**config.mk**
```make
export PLATFORM = ihp-sg13g2
export DESIGN_NAME = seq_magnitude_compare_flat
export DESIGN_NICKNAME = d
export VERILOG_FILES = /design/src/rtl/seq_magnitude_compare_if.sv /design/src/rtl/seq_magnitude_compare.sv /design/src/flat_wrapper.sv
export SDC_FILE = /design/constraint.sdc
export NUM_CORES = 1
export LEC_CHECK = 0
export BUFFER_PORTS_ARGS = -buffer_cell sg13g2_buf_2
export CORE_MARGIN = 20
export CORE_UTILIZATION = 49
export DETAILED_ROUTE_END_ITERATION = 12
export PLACE_DENSITY = 0.84
export SETUP_SLACK_MARGIN = 0.3
export SLEW_MARGIN = 20
export SYNTH_ARGS = -nofsm -noshare
export SYNTH_HDL_FRONTEND = slang
export SYNTH_SLANG_ARGS = --single-unit
```
**constraint.sdc**
```tcl
create_clock -name clk -period 1.35 [get_ports clk]
set_clock_uncertainty 0.1 [all_clocks]
set_input_delay 0.0675 -clock clk [delete_from_list [all_inputs] [get_ports clk]]
set_output_delay 0.0675 -clock clk [all_outputs]
set_load 0.02 [all_outputs]
```
**src/rtl/seq_magnitude_compare_if.sv**
```systemverilog
// -----------------------------------------------------------------------------
// seq_magnitude_compare_if
//
// Purpose: bundles the request and result signals of the iterative magnitude
// comparator so the requester and the engine connect through one port each.
//
// Handshake: the requester raises start together with InA, InB and is_signed.
// The engine takes the request only while it is idle (busy=0, done=0). A start
// seen at any other time is dropped, not queued. Results gt/lt/eq are valid in
// the cycle where done is high and hold their value until the next completion.
// The requester may change the operands freely once the request is taken.
//
// Signals:
//   start      request strobe (requester -> engine)
//   is_signed  1 = two's-complement compare, 0 = unsigned
//   InA, InB   operands, sampled with start
//   busy       engine is scanning
//   done       one-cycle pulse, results valid
//   gt/lt/eq   registered result flags
// -----------------------------------------------------------------------------
interface seq_magnitude_compare_if #(
  parameter int WIDTH = 16
);
  logic             start;
  logic             is_signed;
  logic [WIDTH-1:0] InA;
  logic [WIDTH-1:0] InB;
  logic             busy;
  logic             done;
  logic             gt;
  logic             lt;
  logic             eq;

  // Requester side.
  modport master (
    output start, is_signed, InA, InB,
    input  busy, done, gt, lt, eq
  );

  // Compare engine side.
  modport slave (
    input  start, is_signed, InA, InB,
    output busy, done, gt, lt, eq
  );
endinterface

```
**src/rtl/seq_magnitude_compare.sv**
```systemverilog
// -----------------------------------------------------------------------------
// seq_magnitude_compare
//
// Purpose: multi-cycle magnitude comparator. It scans the latched operands
// MSB-first, BITS_PER_CYCLE bits per cycle, and stops at the first group that
// differs. Signed compares are reduced to unsigned ones by flipping the sign
// bit of both operands when they are latched.
//
// Ports:
//   clk        system clock, rising edge
//   rst_n      synchronous active-low reset
//   bus        seq_magnitude_compare_if.slave (start/is_signed/InA/InB in,
//              busy/done/gt/lt/eq out)
//   dbg_state  current FSM state (IDLE=0, SCAN=1, DONE=2) for observation
//
// Timing: a start taken at edge E0 enters DONE at edge E0+k+1 when group k is
// the first to differ, or at E0+G when the operands are equal. DONE lasts one
// cycle, then the FSM returns to IDLE and may take the next start.
// -----------------------------------------------------------------------------
module seq_magnitude_compare #(
  parameter int WIDTH          = 16,
  parameter int BITS_PER_CYCLE = 4
) (
  input  logic                       clk,
  input  logic                       rst_n,
  seq_magnitude_compare_if.slave     bus,
  output logic [1:0]                 dbg_state
);

  localparam int G     = WIDTH / BITS_PER_CYCLE;
  localparam int IDX_W = (G > 1) ? $clog2(G) : 1;

  localparam logic [IDX_W-1:0] LAST_IDX = IDX_W'(G - 1);
  localparam logic [WIDTH-1:0] MSB_MASK = {1'b1, {(WIDTH-1){1'b0}}};

  typedef enum logic [1:0] {
    S_IDLE = 2'd0,
    S_SCAN = 2'd1,
    S_DONE = 2'd2
  } state_t;

  state_t            state, state_nxt;
  logic [IDX_W-1:0]  idx, idx_nxt;
  logic [WIDTH-1:0]  a_q, a_nxt;
  logic [WIDTH-1:0]  b_q, b_nxt;
  logic              gt_q, gt_nxt;
  logic              lt_q, lt_nxt;
  logic              eq_q, eq_nxt;

  // The operand registers are shifted left after every equal group, so the
  // group under test always sits in the top BITS_PER_CYCLE bits. This avoids
  // a variable part-select indexed by idx.
  logic [BITS_PER_CYCLE-1:0] grp_a;
  logic [BITS_PER_CYCLE-1:0] grp_b;

  assign grp_a = a_q[WIDTH-1 -: BITS_PER_CYCLE];
  assign grp_b = b_q[WIDTH-1 -: BITS_PER_CYCLE];

  // State and datapath registers. The operands are not reset because they
  // are always reloaded before they are used.
  always_ff @(posedge clk) begin
    if (!rst_n) begin
      state <= S_IDLE;
      idx   <= '0;
      gt_q  <= 1'b0;
      lt_q  <= 1'b0;
      eq_q  <= 1'b0;
    end else begin
      state <= state_nxt;
      idx   <= idx_nxt;
      gt_q  <= gt_nxt;
      lt_q  <= lt_nxt;
      eq_q  <= eq_nxt;
    end
  end

  always_ff @(posedge clk) begin
    a_q <= a_nxt;
    b_q <= b_nxt;
  end

  // Next-state and datapath logic.
  always_comb begin
    state_nxt = state;
    idx_nxt   = idx;
    a_nxt     = a_q;
    b_nxt     = b_q;
    gt_nxt    = gt_q;
    lt_nxt    = lt_q;
    eq_nxt    = eq_q;

    unique case (state)
      S_IDLE: begin
        if (bus.start) begin
          // Flipping the sign bit maps two's-complement order onto
          // unsigned order, so the scan itself never needs to know the mode.
          a_nxt     = bus.is_signed ? (bus.InA ^ MSB_MASK) : bus.InA;
          b_nxt     = bus.is_signed ? (bus.InB ^ MSB_MASK) : bus.InB;
          idx_nxt   = '0;
          state_nxt = S_SCAN;
        end
      end

      S_SCAN: begin
        if (grp_a != grp_b) begin
          // The first differing group decides the whole compare.
          gt_nxt    = (grp_a > grp_b);
          lt_nxt    = (grp_a < grp_b);
          eq_nxt    = 1'b0;
          state_nxt = S_DONE;
        end else if (idx == LAST_IDX) begin
          gt_nxt    = 1'b0;
          lt_nxt    = 1'b0;
          eq_nxt    = 1'b1;
          state_nxt = S_DONE;
        end else begin
          idx_nxt = idx + IDX_W'(1);
          a_nxt   = a_q << BITS_PER_CYCLE;
          b_nxt   = b_q << BITS_PER_CYCLE;
        end
      end

      S_DONE: begin
        state_nxt = S_IDLE;
      end

      default: begin
        state_nxt = S_IDLE;
      end
    endcase
  end

  assign bus.busy  = (state == S_SCAN);
  assign bus.done  = (state == S_DONE);
  assign bus.gt    = gt_q;
  assign bus.lt    = lt_q;
  assign bus.eq    = eq_q;
  assign dbg_state = state;

endmodule

```
**src/flat_wrapper.sv**
```systemverilog
// flat-port wrapper written by rule: the top's interface ports become plain ports
module seq_magnitude_compare_flat 
#(
  parameter int WIDTH          = 16,
  parameter int BITS_PER_CYCLE = 4
)
  (clk, rst_n, dbg_state, bus_start, bus_is_signed, bus_InA, bus_InB, bus_busy, bus_done, bus_gt, bus_lt, bus_eq);
  seq_magnitude_compare_if #(.WIDTH(WIDTH)) bus_i ();
  input  logic clk;
  input  logic rst_n;
  output logic [1:0] dbg_state;
  input wire logic [$bits(bus_i.start)-1:0] bus_start;
  input wire logic [$bits(bus_i.is_signed)-1:0] bus_is_signed;
  input wire logic [$bits(bus_i.InA)-1:0] bus_InA;
  input wire logic [$bits(bus_i.InB)-1:0] bus_InB;
  output wire logic [$bits(bus_i.busy)-1:0] bus_busy;
  output wire logic [$bits(bus_i.done)-1:0] bus_done;
  output wire logic [$bits(bus_i.gt)-1:0] bus_gt;
  output wire logic [$bits(bus_i.lt)-1:0] bus_lt;
  output wire logic [$bits(bus_i.eq)-1:0] bus_eq;
  assign bus_i.start = bus_start;
  assign bus_i.is_signed = bus_is_signed;
  assign bus_i.InA = bus_InA;
  assign bus_i.InB = bus_InB;
  assign bus_busy = bus_i.busy;
  assign bus_done = bus_i.done;
  assign bus_gt = bus_i.gt;
  assign bus_lt = bus_i.lt;
  assign bus_eq = bus_i.eq;
  seq_magnitude_compare #(.WIDTH(WIDTH), .BITS_PER_CYCLE(BITS_PER_CYCLE)) u_core (.clk(clk), .rst_n(rst_n), .bus(bus_i), .dbg_state(dbg_state));
endmodule
```
== Word-level counts from Yosys, hierarchy flattened ==
Cells that the tools add are included.

* Register bits after elaboration: 39
* Output and inout port bits: 7
* Word-level logic and storage cells: 49

* $add $sub $neg: 1
* Order comparisons: 2
* Equal/unequal tests: 8
* Multiplexer cells: 23
* Bitwise gates (word level): 2
* Reduce and logical (&&, ||, !) cells: 6

{| class="wikitable"
|+ Operators by type and width
! cell !! number
|-
| $mux 16 || 8
|-
| $pmux 16 s2 || 2
|-
| $mux 2 || 6
|-
| $pmux 2 s2 || 2
|-
| $ne 2x2->1 const B || 3
|-
| $mux 1 || 5
|-
| $eq 2x2->1 const B || 2
|-
| $gt 4x4->1 || 1
|-
| $lt 4x4->1 || 1
|-
| $ne 4x4->1 || 1
|-
| $reduce_and 2->1 || 2
|-
| $reduce_and 4->1 || 1
|-
| $reduce_bool 2->1 || 2
|-
| $ne 3x1->1 const B || 1
|-
| $add 2x1->2 const B || 1
|-
| $eq 2x1->1 const B || 1
|-
| $logic_not 2->1 || 1
|-
| $not 1->1 || 2
|}

== Logic depth before layout (Yosys ltp) ==
Gate-level depths: netlist (run 1).

* Depth after elaboration: 4
* Depth in mapped cells: 6

== Worst setup path before layout (run 1) ==
OpenSTA, ideal clock, no wires.

* Path kind: reg-to-reg
* Start point: register u_core.a_q[12]
* End point: register u_core.a_q[10]
* Setup time: 138 ps
* Arrival: 1,098 ps
* Path slack: 13 ps
* Stages on the path, launching flop included: 7
* Clock period less this slack: 1,337 ps
* Cell sequence: dfrbpq_1 -> xnor2_1 -> nand4_1 -> nor3_2 -> nor2_1 -> buf_1 -> a221oi_1

* Word-level cells in the longest chain between the ends: 3

{| class="wikitable"
|+ RTL lines
! element !! line !! RTL
|-
| from (decl) || seq_magnitude_compare.sv:44 || <nowiki>logic [WIDTH-1:0] a_q, a_nxt;</nowiki>
|-
| from (signal assigned) || seq_magnitude_compare.sv:78 || <nowiki>a_q <= a_nxt;</nowiki>
|-
| $ne 4x4->1 || seq_magnitude_compare.sv:105 || <nowiki>if (grp_a != grp_b) begin</nowiki>
|-
| $ne 2x2->1 (no line) || -- ||
|-
| $reduce_and 4->1 (no line) || -- ||
|}

No other way between the ends.
A chain may end at the register's enable or synchronous reset.

== Worst setup path after layout (run 1) ==
* Start point: register u_core.a_q[15]
* End point: register u_core.b_q[11]

* Word-level cells in the longest chain between the ends: 3

{| class="wikitable"
|+ RTL lines
! element !! line !! RTL
|-
| $ne 4x4->1 || seq_magnitude_compare.sv:105 ||
|-
| $ne 2x2->1 (no line) || -- ||
|-
| $reduce_and 4->1 (no line) || -- ||
|-
| to (signal assigned) || seq_magnitude_compare.sv:79 || <nowiki>b_q <= b_nxt;</nowiki>
|-
| to (decl) || seq_magnitude_compare.sv:45 || <nowiki>logic [WIDTH-1:0] b_q, b_nxt;</nowiki>
|}

No other way between the ends.

==> results of run 1 <==
Yosys cell counts:
cell      count
a21o_1        2
buf_1         9
nor3_1        2
or2_1         1
xor2_1        2
xnor2_1       4
nand4_1       1
nand2b_1      2
tiehi         1
o21ai_1      11
dfrbpq_1     39
nand3b_1      1
a221oi_1     26
nor3_2        1
a21oi_1       3
nand3_1       2
nor2_1       29
and2_1        3
inv_1        34
nor2b_1       3
nand2_1      19
repair_timing:
action                                  4_1_cts  5_1_grt
hold buffers                                 33        1
resized for setup                            33       10
pin swaps                                    27       10
hold endpoints to repair                     35        1
endpoints found under the setup margin       39       40
setup buffers                                15        3
worst max-delay path: cells and delay by family, from the launching register on:
family	cells	cell delay, ns
flops	1	0.21
compound gates	1	0.19
buf+inv	3	0.29
xor+xnor	1	0.10
simple gates	3	0.32
layer usage:
metal / track usage [%] / vias to the layer above
Metal5: 0 / -
Metal4: 0.3253 / 0
Metal3: 10.59 / 105
Metal2: 21.96 / 929
Metal1: - / 953
path summary, 6_finish.rpt:
kind	cells past startpoint	end	from	slack [ns]
worst min-delay path	4	u_core.a_q[11]	bus_start	0.11
worst max-delay path	8	u_core.b_q[11]	u_core.a_q[15]	-0.02
worst max register to register	8	u_core.b_q[11]	u_core.a_q[15]	-0.02
worst min register to register	2	u_core.idx[1]	u_core.idx[1]	0.21
flip-flops by register name, summed over array words and instances, names as in the netlist:
signal	flops
u_core.dbg_state	2
u_core.bus.gt	1
u_core.bus.lt	1
u_core.b_q	16
u_core.bus.eq	1
u_core.a_q	16
u_core.idx	2
report_power, final:
part	switching, mW	internal (mW)
Sequential	0.0725	1.83
Clock	0.293	0.297
Combinational	0.341	0.341
final cells by class:
class | count | area, sq um
clock buffers | 15 | 174.2
inverters | 34 | 186.9
repair buffers | 112 | 1499
clock inverters | 1 | 5.443
fillers | 196 | 948.9
multi-input cells | 112 | 1147
tie cells | 39 | 283.0
flip-flops and latches | 39 | 1925
cells by family after synthesis:
group           after synthesis  synth area share, %
flops                        39                58.05
xor+xnor                      6                2.646
compound gates               42                16.10
buf+inv                      43                7.607
simple gates                 64                15.38
other cells                   1               0.2205
metrics by stage:
| stage | area [sq um] | setup TNS (ns) | power [mW] |
|---|---|---|---|
| 2_1_floorplan | 3609 | 0 | 2.190 |
| 4_1_cts | 5095 | 0 | 3.042 |
| 3_5_place_dp | 4030 | 0 | 2.337 |
| 6_report | 5220 | -0.01877 | 3.177 |
| 3_3_place_gp | 4030 | 0 | 2.314 |
| 5_1_grt | 5220 | -0.2409 | 3.294 |
==> impl_results.rst, run 1 <==
.. list-table::
   :header-rows: 1

   * - Metric
     - Value
   * - Outcome
     - finished, violations left
   * - Failing checks
     - negative setup slack
   * - Flip-flop and latch count after synthesis
     - 39
   * - Insertion delay of the later-clocked pin in the worst-skew pair
     - 0.23 ns
   * - Die outline width
     - 122.0 um
   * - Register clock-pin slew on the reported worst setup and hold paths
     - 0.05 ns
   * - Arrival time reported for the critical path endpoint
     - 1.33 ns
   * - Share of Yosys cell area claimed by the top area cell type
     - 58.05%
   * - Metal4 Routed Length
     - 665 um
   * - Post-place setup slack
     - 0.01107 ns
   * - Antenna violations before repair
     - 0
   * - Slew HR
     - 92.25%
   * - Proportion of layout cells with a drive suffix above 1
     - 25.28%
   * - Via count
     - 1987
   * - Type of element capturing the critical path
     - flop
   * - Final Hold Vio Count
     - 0
   * - Initial Utilization
     - 53.35%
   * - Port Buffers
     - 42
   * - Remaining design rule violation count
     - 0
   * - Commonest non-fill, non-tap cell in the layout
     - buf_2
   * - Worst-margin pin slew
     - 0.1942 ns
   * - Critical path data required time
     - 1.31 ns
   * - Maximum fanout encountered on the critical timing path
     - 7
   * - Total half-perimeter wirelength after legalization and detailed placement
     - 4.925 mm
   * - Overall routing resource usage
     - 7.851%
   * - Number of buffers added by the clock tree synthesis step
     - 9
   * - Post-synthesis cell type count
     - 21
   * - Maximum number of pins on one net before global-route repair
     - 9
   * - Power density normalized to cell area
     - 608.6 mW/mm^2
   * - Cell with the biggest individual delay on the critical path
     - dfrbpq_2
   * - Drt pass-1 iters
     - 4
   * - Final core utilization
     - 84.62%
   * - Synthesis Warnings
     - 1
   * - Std-Cell Core Area
     - 0.006169 sq mm
   * - Cell mode on critical path
     - buf_2
   * - Worst-case vdd ir drop
     - 4255 uV
   * - Tcrit/Tclk final
     - 101.4%
   * - Number of diodes added for antenna fixing
     - 0
   * - Nets
     - 383
   * - Post-route Metal2 wirelength
     - 4.926 mm
   * - Dominant cell type by area after synthesis
     - dfrbpq_1
   * - Syn-to-layout area delta
     - 58.60%
   * - Top-Level Pins
     - 43
   * - Class of the tightest hold or removal check
     - input pin to flop
   * - Post-Syn Area
     - 0.003291 sq mm
   * - GPL Wtd Cong
     - 0.4876
   * - Post-DR wirelength/cell
     - 25.45 um
   * - Number of maximum-capacitance violations
     - 0
   * - Global-route wire length before repair
     - 12.54 mm
   * - Largest cells by area after synthesis
     - dfrbpq_1 58%, a221oi_1 11%, nor2_1 6.4%
   * - Die Ht
     - 122.0 um
   * - CTS Buffer Depth
     - 2
   * - Worst slack on hold paths
     - 0.1052 ns
   * - Vias in the first global route
     - 1925
   * - Synthesized area divided by synthesized cell count
     - 16.88 sq um
   * - Pins over their fanout limit
     - 0
   * - Setup-violating endpoint count in the final report
     - 1
   * - Average vias per placed instance
     - 5.645
   * - Element type at the critical path start
     - flop
   * - Shortest period the worst path allows
     - 1.369 ns
   * - Crit path kind
     - flop to flop
   * - Cells after Synth
     - 195
   * - # rows
     - 20
   * - WL Metal3
     - 3.368 mm
   * - Fin. max-slew vios
     - 0
   * - Cell Count, Final, Fillers Out
     - 352
   * - Sink Count
     - 39
   * - Overflow left after global routing
     - 0
   * - Most used cells in the layout excluding fill and tap cells
     - 51 x buf_2, 39 x tiehi, 34 x inv_1, 34 x dlygate4sd3_1, 31 x dfrbpq_1
   * - Number of violations reported at the end of detailed-routing iteration 0
     - 187
   * - N_taps
     - 0
   * - Largest stage delay on the critical path
     - 0.21 ns
   * - H-tree levels
     - 3
   * - Highest Signal Layer
     - Metal4
   * - Proportion of synthesized chip area in sequential cells
     - 58.05%
   * - Maximum clock frequency
     - 730.6 MHz
   * - Setup repair after global routing missed its margin
     - true
   * - Setup WS post-layout
     - -0.01877 ns
   * - Root buffer cell
     - buf_4
   * - Cells along the critical path
     - xnor2_1 > nand4_1 > buf_2 > nor3_2 > nor2_2 > buf_2 > buf_8 > a221oi_1
   * - Post-detailed-routing wire length
     - 8.960 mm
   * - Inst Count DP
     - 284
   * - Die area
     - 0.01487 sq mm
   * - Leakage power summed over all cells
     - 114.7 nW
   * - Post-detailed-route count of antenna-violating nets
     - 0
   * - CTS tree
     - built
No activity file was read; power rests on OpenSTA's default activity.
==> run 2: changes to the inputs <==
- ABC_AREA: unset -> 1
- CORE_UTILIZATION: 49 -> 50
- MAX_ROUTING_LAYER: unset -> Metal4
==> run 2 against run 1 <==
Compared with the run above:
- the flow now finishes without violations
- synthesized cell count increased by 29%
- worst setup slack improved by 0.18 ns
- critical path depth increased by 2
- wire length decreased by 7.9%
- combinational power rose by 57%
- core utilization down 2.2 points
- global-route usage grew 1.6 points
- sequential share of layout area decreased by 2.1 points
- worst hold slack worse by 0.097 ns
- sequential power rose by 9%
- non-clock buffer count decreased by 8
- register-to-register slack gained 0.18 ns
- critical endpoint is now u_core.a_q[1]
==> impl_results.rst, run 2 <==
.. list-table::
   :header-rows: 1

   * - Metric
     - Value
   * - Synthesis Warnings
     - 1 (unchanged)
   * - Most used cells in the layout excluding fill and tap cells
     - 46 x buf_2, 39 x tiehi, 32 x dfrbpq_1
   * - Flip-flop cell with the highest count after synthesis
     - dfrbpq_1
   * - Overall routing resource usage
     - 9.490% (+1.6 points)
   * - Global-route wire length before repair
     - 11.78 mm (-6.1%)
   * - Regs by FF count
     - u_core.a_q (16), u_core.b_q (16)
   * - Share of Yosys cell area claimed by the top area cell type
     - 52.78% (-5.3 points)
   * - Arrival time reported for the critical path endpoint
     - 1.20 ns (-0.13 ns)
   * - Insertion delay of the later-clocked pin in the worst-skew pair
     - 0.23 ns (about the same)
   * - Post-DR wirelength/cell
     - 21.12 um (-17%)
   * - Antenna violations before repair
     - 0 (unchanged)
   * - Die Ht
     - 125.1 um (+2.6%)
   * - Syn-to-layout area delta
     - 52.68%
   * - Tcrit/Tclk final
     - 88.37% (-13 points)
   * - FF-to-FF Start
     - u_core.dbg_state[0]
   * - Post-detailed-route count of antenna-violating nets
     - 0 (unchanged)
   * - Cells after Synth
     - 251 (+29%)
   * - H-tree levels
     - 3 (unchanged)
   * - Element type at the critical path start
     - flop
   * - Maximum fanout encountered on the critical timing path
     - 6 (-1)
   * - Number of violations reported at the end of detailed-routing iteration 0
     - 90 (-52%)
   * - Crit path kind
     - flop to flop
   * - End point of the worst hold path
     - u_core.a_q[10]
   * - Total half-perimeter wirelength after legalization and detailed placement
     - 4.898 mm (-0.55%)
   * - Setup repair after global routing missed its margin
     - true
   * - Count leader, synth
     - nand2_1
   * - Vias in the first global route
     - 1956 (+1.6%)
   * - Maximum number of pins on one net before global-route repair
     - 9 (unchanged)
   * - Worst-margin pin slew
     - 0.2061 ns (+0.01189 ns)
   * - R2r setup slk
     - 0.16 ns (+0.18 ns)
   * - Die outline width
     - 125.1 um (+2.6%)
   * - Nets
     - 428 (+12%)
   * - Post-Syn Area
     - 0.003620 sq mm (+10%)
   * - Post-place setup slack
     - 0.06497 ns (+0.05391 ns)
   * - GPL Wtd Cong
     - 0.6731 (+38%)
   * - Number of diodes added for antenna fixing
     - 0 (unchanged)
   * - Type of element capturing the critical path
     - flop
   * - Number of maximum-capacitance violations
     - 0 (unchanged)
   * - Area used by sequential logic in the layout
     - 0.001923 sq mm (about the same)
   * - Largest cells by area after synthesis
     - dfrbpq_1 53%, nand2_1 10%, a21oi_1 6.8%
   * - Area of combinational cells with multiple inputs
     - 0.001519 sq mm (+32%)
   * - Std-Cell Core Area
     - 0.006706 sq mm (+8.7%)
   * - Post-route Metal2 wirelength
     - 4.558 mm (-7.5%)
   * - Highest Signal Layer
     - Metal4
   * - Synthesized area divided by synthesized cell count
     - 14.42 sq um (-15%)
   * - Metal4 Routed Length
     - 477 um (-28%)
   * - WL Metal3
     - 3.221 mm (-4.4%)
   * - Power density normalized to cell area
     - 660.0 mW/mm^2 (+8.5%)
   * - Sink Count
     - 39 (unchanged)
   * - Initial Utilization
     - 53.98% (+0.62 points)
   * - Die area
     - 0.01565 sq mm (+5.2%)
   * - Critical path data required time
     - 1.36 ns (+0.05 ns)
   * - Setup WS post-layout
     - 0.1570 ns (+0.1758 ns)
   * - Overflow left after global routing
     - 0 (unchanged)
   * - Number of cells traversed by the worst hold path
     - 5 (+1)
   * - Fin. max-slew vios
     - 0 (unchanged)
   * - Post-detailed-routing wire length
     - 8.256 mm (-7.9%)
   * - Slew HR
     - 91.78% (-0.47 points)
   * - CTS tree
     - built
   * - Port Buffers
     - 42 (unchanged)
   * - Class of the tightest hold or removal check
     - input pin to flop
   * - Top-Level Pins
     - 43 (unchanged)
   * - Drt pass-1 iters
     - 4 (unchanged)
   * - Maximum clock frequency
     - 838.2 MHz (+15%)
   * - Setup total negative slack
     - 0 ns (+0.01877 ns)
   * - Outcome
     - finished clean
   * - N_taps
     - 0 (unchanged)
   * - Root buffer cell
     - buf_4
   * - Length in cells of the worst reg-to-reg path
     - 10 (+2)
   * - Proportion of layout cells with a drive suffix above 1
     - 32.23% (+6.9 points)
   * - Average vias per placed instance
     - 5.215 (-7.6%)
   * - Most instantiated cells after synthesis
     - 52 x nand2_1, 39 x dfrbpq_1, 32 x inv_1
   * - Dominant cell type by area after synthesis
     - dfrbpq_1
   * - Remaining design rule violation count
     - 0 (unchanged)
   * - # rows
     - 21 (+5.0%)
   * - Proportion of synthesized chip area in sequential cells
     - 52.78% (-5.3 points)
   * - CTS Buffer Depth
     - 2 (unchanged)
   * - Endpoint of the worst register-to-register path
     - u_core.a_q[1]
   * - Leakage power summed over all cells
     - 129.8 nW (+13%)
   * - Final Hold Vio Count
     - 0 (unchanged)
   * - Shortest period the worst path allows
     - 1.193 ns (-0.1758 ns)
   * - Register clock-pin slew on the reported worst setup and hold paths
     - 0.04 ns (about the same)
   * - Via count
     - 2039 (+2.6%)
   * - Number of buffers added by the clock tree synthesis step
     - 9 (unchanged)
   * - Commonest non-fill, non-tap cell in the layout
     - buf_2
   * - Worst-case vdd ir drop
     - 6495 uV (+53%)
   * - Post-synthesis cell type count
     - 18 (-14%)
   * - Setup-violating endpoint count in the final report
     - 0 (-1)
   * - Pins over their fanout limit
     - 0 (unchanged)
   * - Flip-flop and latch count after synthesis
     - 39 (unchanged)
   * - Critical path origin
     - u_core.dbg_state[0]
   * - Fillers
     - 236 (+20%)
   * - Worst hold path startpoint
     - bus_InA[10]
run 2: power by group:
part	switching [mW]	internal (mW)
clock network	0.251	0.246
registers	0.115	1.97
logic	0.518	0.547
total	0.884	2.76
run 2: kinds of logic (layout without fill, tap and decap cells):
| kind of cell | count (synthesis) | in the layout | synth area share (%) |
|---|---|---|---|
| other | 1 | 39 | 0.2005 |
| AO/OA/AOI/OAI | 56 | 56 | 14.13 |
| XOR/XNOR | 2 | 2 | 0.8020 |
| buffers and inverters | 45 | 147 | 9.023 |
| flip-flops | 39 | 39 | 52.78 |
| AND/OR/NAND/NOR | 108 | 108 | 23.06 |
run 2: final cells by class:
cell class / count / area share (%)
Inverter: 33 / 3.611
Clock buffer: 9 / 2.364
Sequential cell: 39 / 34.80
Multi-Input combinational cell: 166 / 27.48
Tie cell: 39 / 5.121
Clock inverter: 1 / 0.09849
Timing Repair Buffer: 104 / 26.53
run 2: how the worst max path moves through the flow:
| stage | end | cells after the start | slack, ns |
|---|---|---|---|
| 6_report | u_core.a_q[1] | 10 | 0.16 |
| 5_1_grt | u_core.a_q[1] | 10 | 0.06 |
| 4_1_cts | u_core.b_q[0] | 11 | 0.23 |
| 3_5_place_dp | u_core.b_q[8] | 8 | 0.06 |
| 3_3_place_gp | u_core.b_q[8] | 9 | 0.12 |
| 2_1_floorplan | u_core.a_q[0] | 9 | 0.29 |
run 2: what timing repair did:
| item | CTS | global route |
|---|---|---|
| resized for setup | 74 | 25 |
| pin swaps | 9 | 6 |
| hold endpoints to repair | 31 | 0 |
| gates cloned | 0 | 0 |
| setup buffers | 15 | 1 |
| setup endpoints to repair | 34 | 40 |
| hold buffers | 25 | 0 |
run 2: per-stage QoR:
step           utilization [%]  cells  cell area, sq um  hold WS (ns)  power [mW]
2_1_floorplan                -    289              3901       0.05306       2.517
3_3_place_gp             64.31    340              4313        0.1348       2.660
3_5_place_dp             64.31    340              4313        0.1388       2.695
4_1_cts                  80.01    390              5365      0.004174       3.507
5_1_grt                  82.41    391              5527       0.04070       3.809
6_report                 82.41    391              5527      0.007792       3.648
run 2: critical path, stage by stage, from the launching register on:
cell,delay (ns)
dfrbpq_2,0.20
inv_2,0.04
nor2_2,0.07
inv_2,0.04
nor2_1,0.08
nand3_1,0.12
nand2_2,0.10
buf_8,0.12
buf_16,0.07
nand3_1,0.08
nand2_1,0.05
run 2: routing by layer:
metal / vias to the layer above / global-route usage, %
Metal1: 1073 / -
Metal2: 897 / 18.12
Metal3: 69 / 10.14
Metal4: 0 / 0
Metal5: - / -
==> run 3: changes to the inputs <==
- CTS_BUF_LIST: unset -> sg13g2_buf_8
==> run 3 against run 2 <==
Compared with the run above:
- worst setup slack worse by 0.00077 ns
- via count is 8.7% lower
- sequential cell count unchanged
- sequential share of layout area is 0.79 points higher
- maximum frequency about the same
- design area decreased by 2.2%
- non-clock buffer count fell by 16
- worst hold slack gained 0.025 ns
- final cell count is 4.1% lower
- combinational power about the same
- critical endpoint is now u_core.b_q[14]
- largest power group unchanged
==> impl_results.rst, run 3 (synthesis gave the netlist of run 2 again) <==
.. list-table::
   :header-rows: 1

   * - Metric
     - Value
   * - Initial Utilization
     - 53.98% (unchanged)
   * - Tcrit/Tclk final
     - 88.43% (about the same)
   * - Class of the tightest hold or removal check
     - input pin to flop
   * - Overflow left after global routing
     - 0 (unchanged)
   * - Post-route Metal2 wirelength
     - 4.267 mm (-6.4%)
   * - Most used cells in the layout excluding fill and tap cells
     - 47 x buf_2, 39 x tiehi, 32 x nand2_2, 32 x dfrbpq_1, 27 x o21ai_1
   * - Arrival time reported for the critical path endpoint
     - 1.14 ns (-0.06 ns)
   * - WL Metal3
     - 3.048 mm (-5.4%)
   * - Worst-case vdd ir drop
     - 9101 uV (+40%)
   * - Maximum clock frequency
     - 837.7 MHz (about the same)
   * - Syn-to-layout area delta
     - 49.27%
   * - Fillers
     - 238 (+0.85%)
   * - CTS Buffer Depth
     - 2 (unchanged)
   * - Root buffer cell
     - buf_8
   * - Type of element capturing the critical path
     - flop
   * - Die outline width
     - 125.1 um (unchanged)
   * - Worst-margin pin slew
     - 0.2020 ns (-0.004147 ns)
   * - Setup total negative slack
     - 0 ns (unchanged)
   * - Setup-violating endpoint count in the final report
     - 0 (unchanged)
   * - Number of violations reported at the end of detailed-routing iteration 0
     - 77 (-14%)
   * - Sink Count
     - 39 (unchanged)
   * - Setup WS post-layout
     - 0.1562 ns (-0.0007740 ns)
   * - Post-detailed-routing wire length
     - 7.475 mm (-9.5%)
   * - N_taps
     - 0 (unchanged)
   * - Metal4 Routed Length
     - 159 um (-67%)
   * - Post-place setup slack
     - 0.06497 ns (unchanged)
   * - Critical path origin
     - u_core.b_q[14]
   * - Overall power of the completed layout
     - 3.931 mW (+7.8%)
   * - Slew HR
     - 91.95% (+0.17 points)
   * - Regs by FF count
     - u_core.a_q (16), u_core.b_q (16)
   * - Via count
     - 1862 (-8.7%)
   * - Register clock-pin slew on the reported worst setup and hold paths
     - 0.03 ns (about the same)
   * - Remaining design rule violation count
     - 0 (unchanged)
   * - Setup repair after global routing missed its margin
     - true
   * - Insertion delay of the later-clocked pin in the worst-skew pair
     - 0.17 ns (-0.06 ns)
   * - Worst hold path startpoint
     - bus_InA[6]
   * - Top-Level Pins
     - 43 (unchanged)
   * - Average vias per placed instance
     - 4.965 (-4.8%)
   * - Number of buffers added by the clock tree synthesis step
     - 9 (unchanged)
   * - Post-detailed-route count of antenna-violating nets
     - 0 (unchanged)
   * - Element type at the critical path start
     - flop
   * - Total half-perimeter wirelength after legalization and detailed placement
     - 4.898 mm (unchanged)
   * - Global-route wire length before repair
     - 11.03 mm (-6.4%)
   * - Die Ht
     - 125.1 um (unchanged)
   * - Critical path data required time
     - 1.30 ns (-0.06 ns)
   * - Std-Cell Core Area
     - 0.006706 sq mm (unchanged)
   * - R2r setup slk
     - 0.16 ns (about the same)
   * - Outcome
     - finished clean
   * - Maximum fanout encountered on the critical timing path
     - 6 (unchanged)
   * - Overall routing resource usage
     - 8.885% (-0.60 points)
   * - H-tree levels
     - 3 (unchanged)
   * - Commonest non-fill, non-tap cell in the layout
     - buf_2
   * - Maximum number of pins on one net before global-route repair
     - 9 (unchanged)
   * - Crit path kind
     - flop to flop
   * - Final Hold Vio Count
     - 0 (unchanged)
   * - GPL Wtd Cong
     - 0.6731 (unchanged)
   * - FF-to-FF Start
     - u_core.b_q[14]
   * - Shortest period the worst path allows
     - 1.194 ns (+0.0007740 ns)
   * - Leakage power summed over all cells
     - 137.4 nW (+5.9%)
   * - Pins over their fanout limit
     - 0 (unchanged)
   * - Post-DR wirelength/cell
     - 19.93 um (-5.6%)
   * - Antenna violations before repair
     - 0 (unchanged)
   * - Nets
     - 412 (-3.7%)
   * - Power density normalized to cell area
     - 727.5 mW/mm^2 (+10%)
   * - # rows
     - 21 (unchanged)
   * - Vias in the first global route
     - 1867 (-4.6%)
   * - Number of maximum-capacitance violations
     - 0 (unchanged)
   * - Port Buffers
     - 42 (unchanged)
   * - Number of diodes added for antenna fixing
     - 0 (unchanged)
   * - Proportion of layout cells with a drive suffix above 1
     - 36.53% (+4.3 points)
   * - Die area
     - 0.01565 sq mm (unchanged)
   * - Fin. max-slew vios
     - 0 (unchanged)
   * - CTS tree
     - built
   * - Drt pass-1 iters
     - 4 (unchanged)
## run 3: cell types whose count changed in the layout (fill, tap and decap cells not counted), moves of 6 or more
cell / change
buf_4: -9
nand2_1: -6
nand2_2: +6
dlygate4sd3_1: -16
buf_8: +10
## run 3: cell type report
type	instances	area [sq um]	share of cell area [%]
clock inverters	1	5.443	0.1007
inverters	33	208.7	3.862
repair buffers	88	1223	22.63
tie cells	39	283.0	5.238
clock buffers	9	212.3	3.929
flip-flops and latches	39	1923	35.59
multi-input cells	166	1548	28.64
## run 3: what timing repair did
item                                   4_1_cts  5_1_grt
pin swaps                                   10        7
hold buffers                                 9        0
endpoints found under the hold margin       11        0
setup buffers                               16        0
gates resized for setup                     77       35
setup endpoints to repair                   34       39
## run 3: worst paths after layout
kind | to | depth (start not counted)
max | u_core.b_q[14] | 8
min | u_core.a_q[6] | 3
max reg2reg | u_core.b_q[14] | 8
min reg2reg | u_core.b_q[1] | 2
## run 3: layer usage
layer   part of all wire (%)  global-route usage (%)  up-vias
Metal1                     -                       -     1030
Metal5                     0                       -        -
Metal4                   2.1                       0        0
Metal3                    41                   9.844       33
Metal2                    57                   16.50      799
## run 3: critical path, stage by stage (launching register included)
cell      delay [ns]
dfrbpq_1        0.20
xor2_1          0.12
nor2_2          0.09
nand3_1         0.12
nand2_2         0.12
buf_8           0.13
buf_2           0.09
nor2_1          0.04
a21oi_1         0.06
## run 3: per-stage QoR
step	area, sq um	util, %	hold WS (ns)	std cells
final	5403	80.57	0.03230	375
after global routing	5403	80.57	0.03631	375
after CTS	5193	77.44	0.02307	375
after detailed placement	4313	64.31	0.1388	340
after global placement	4313	64.31	0.1348	340
after floorplan	3901	-	0.05306	289
## run 3: report_power, final
group          switching (mW)  internal [mW]
Combinational           0.514          0.539
Clock                   0.292          0.491
Sequential              0.120           1.98
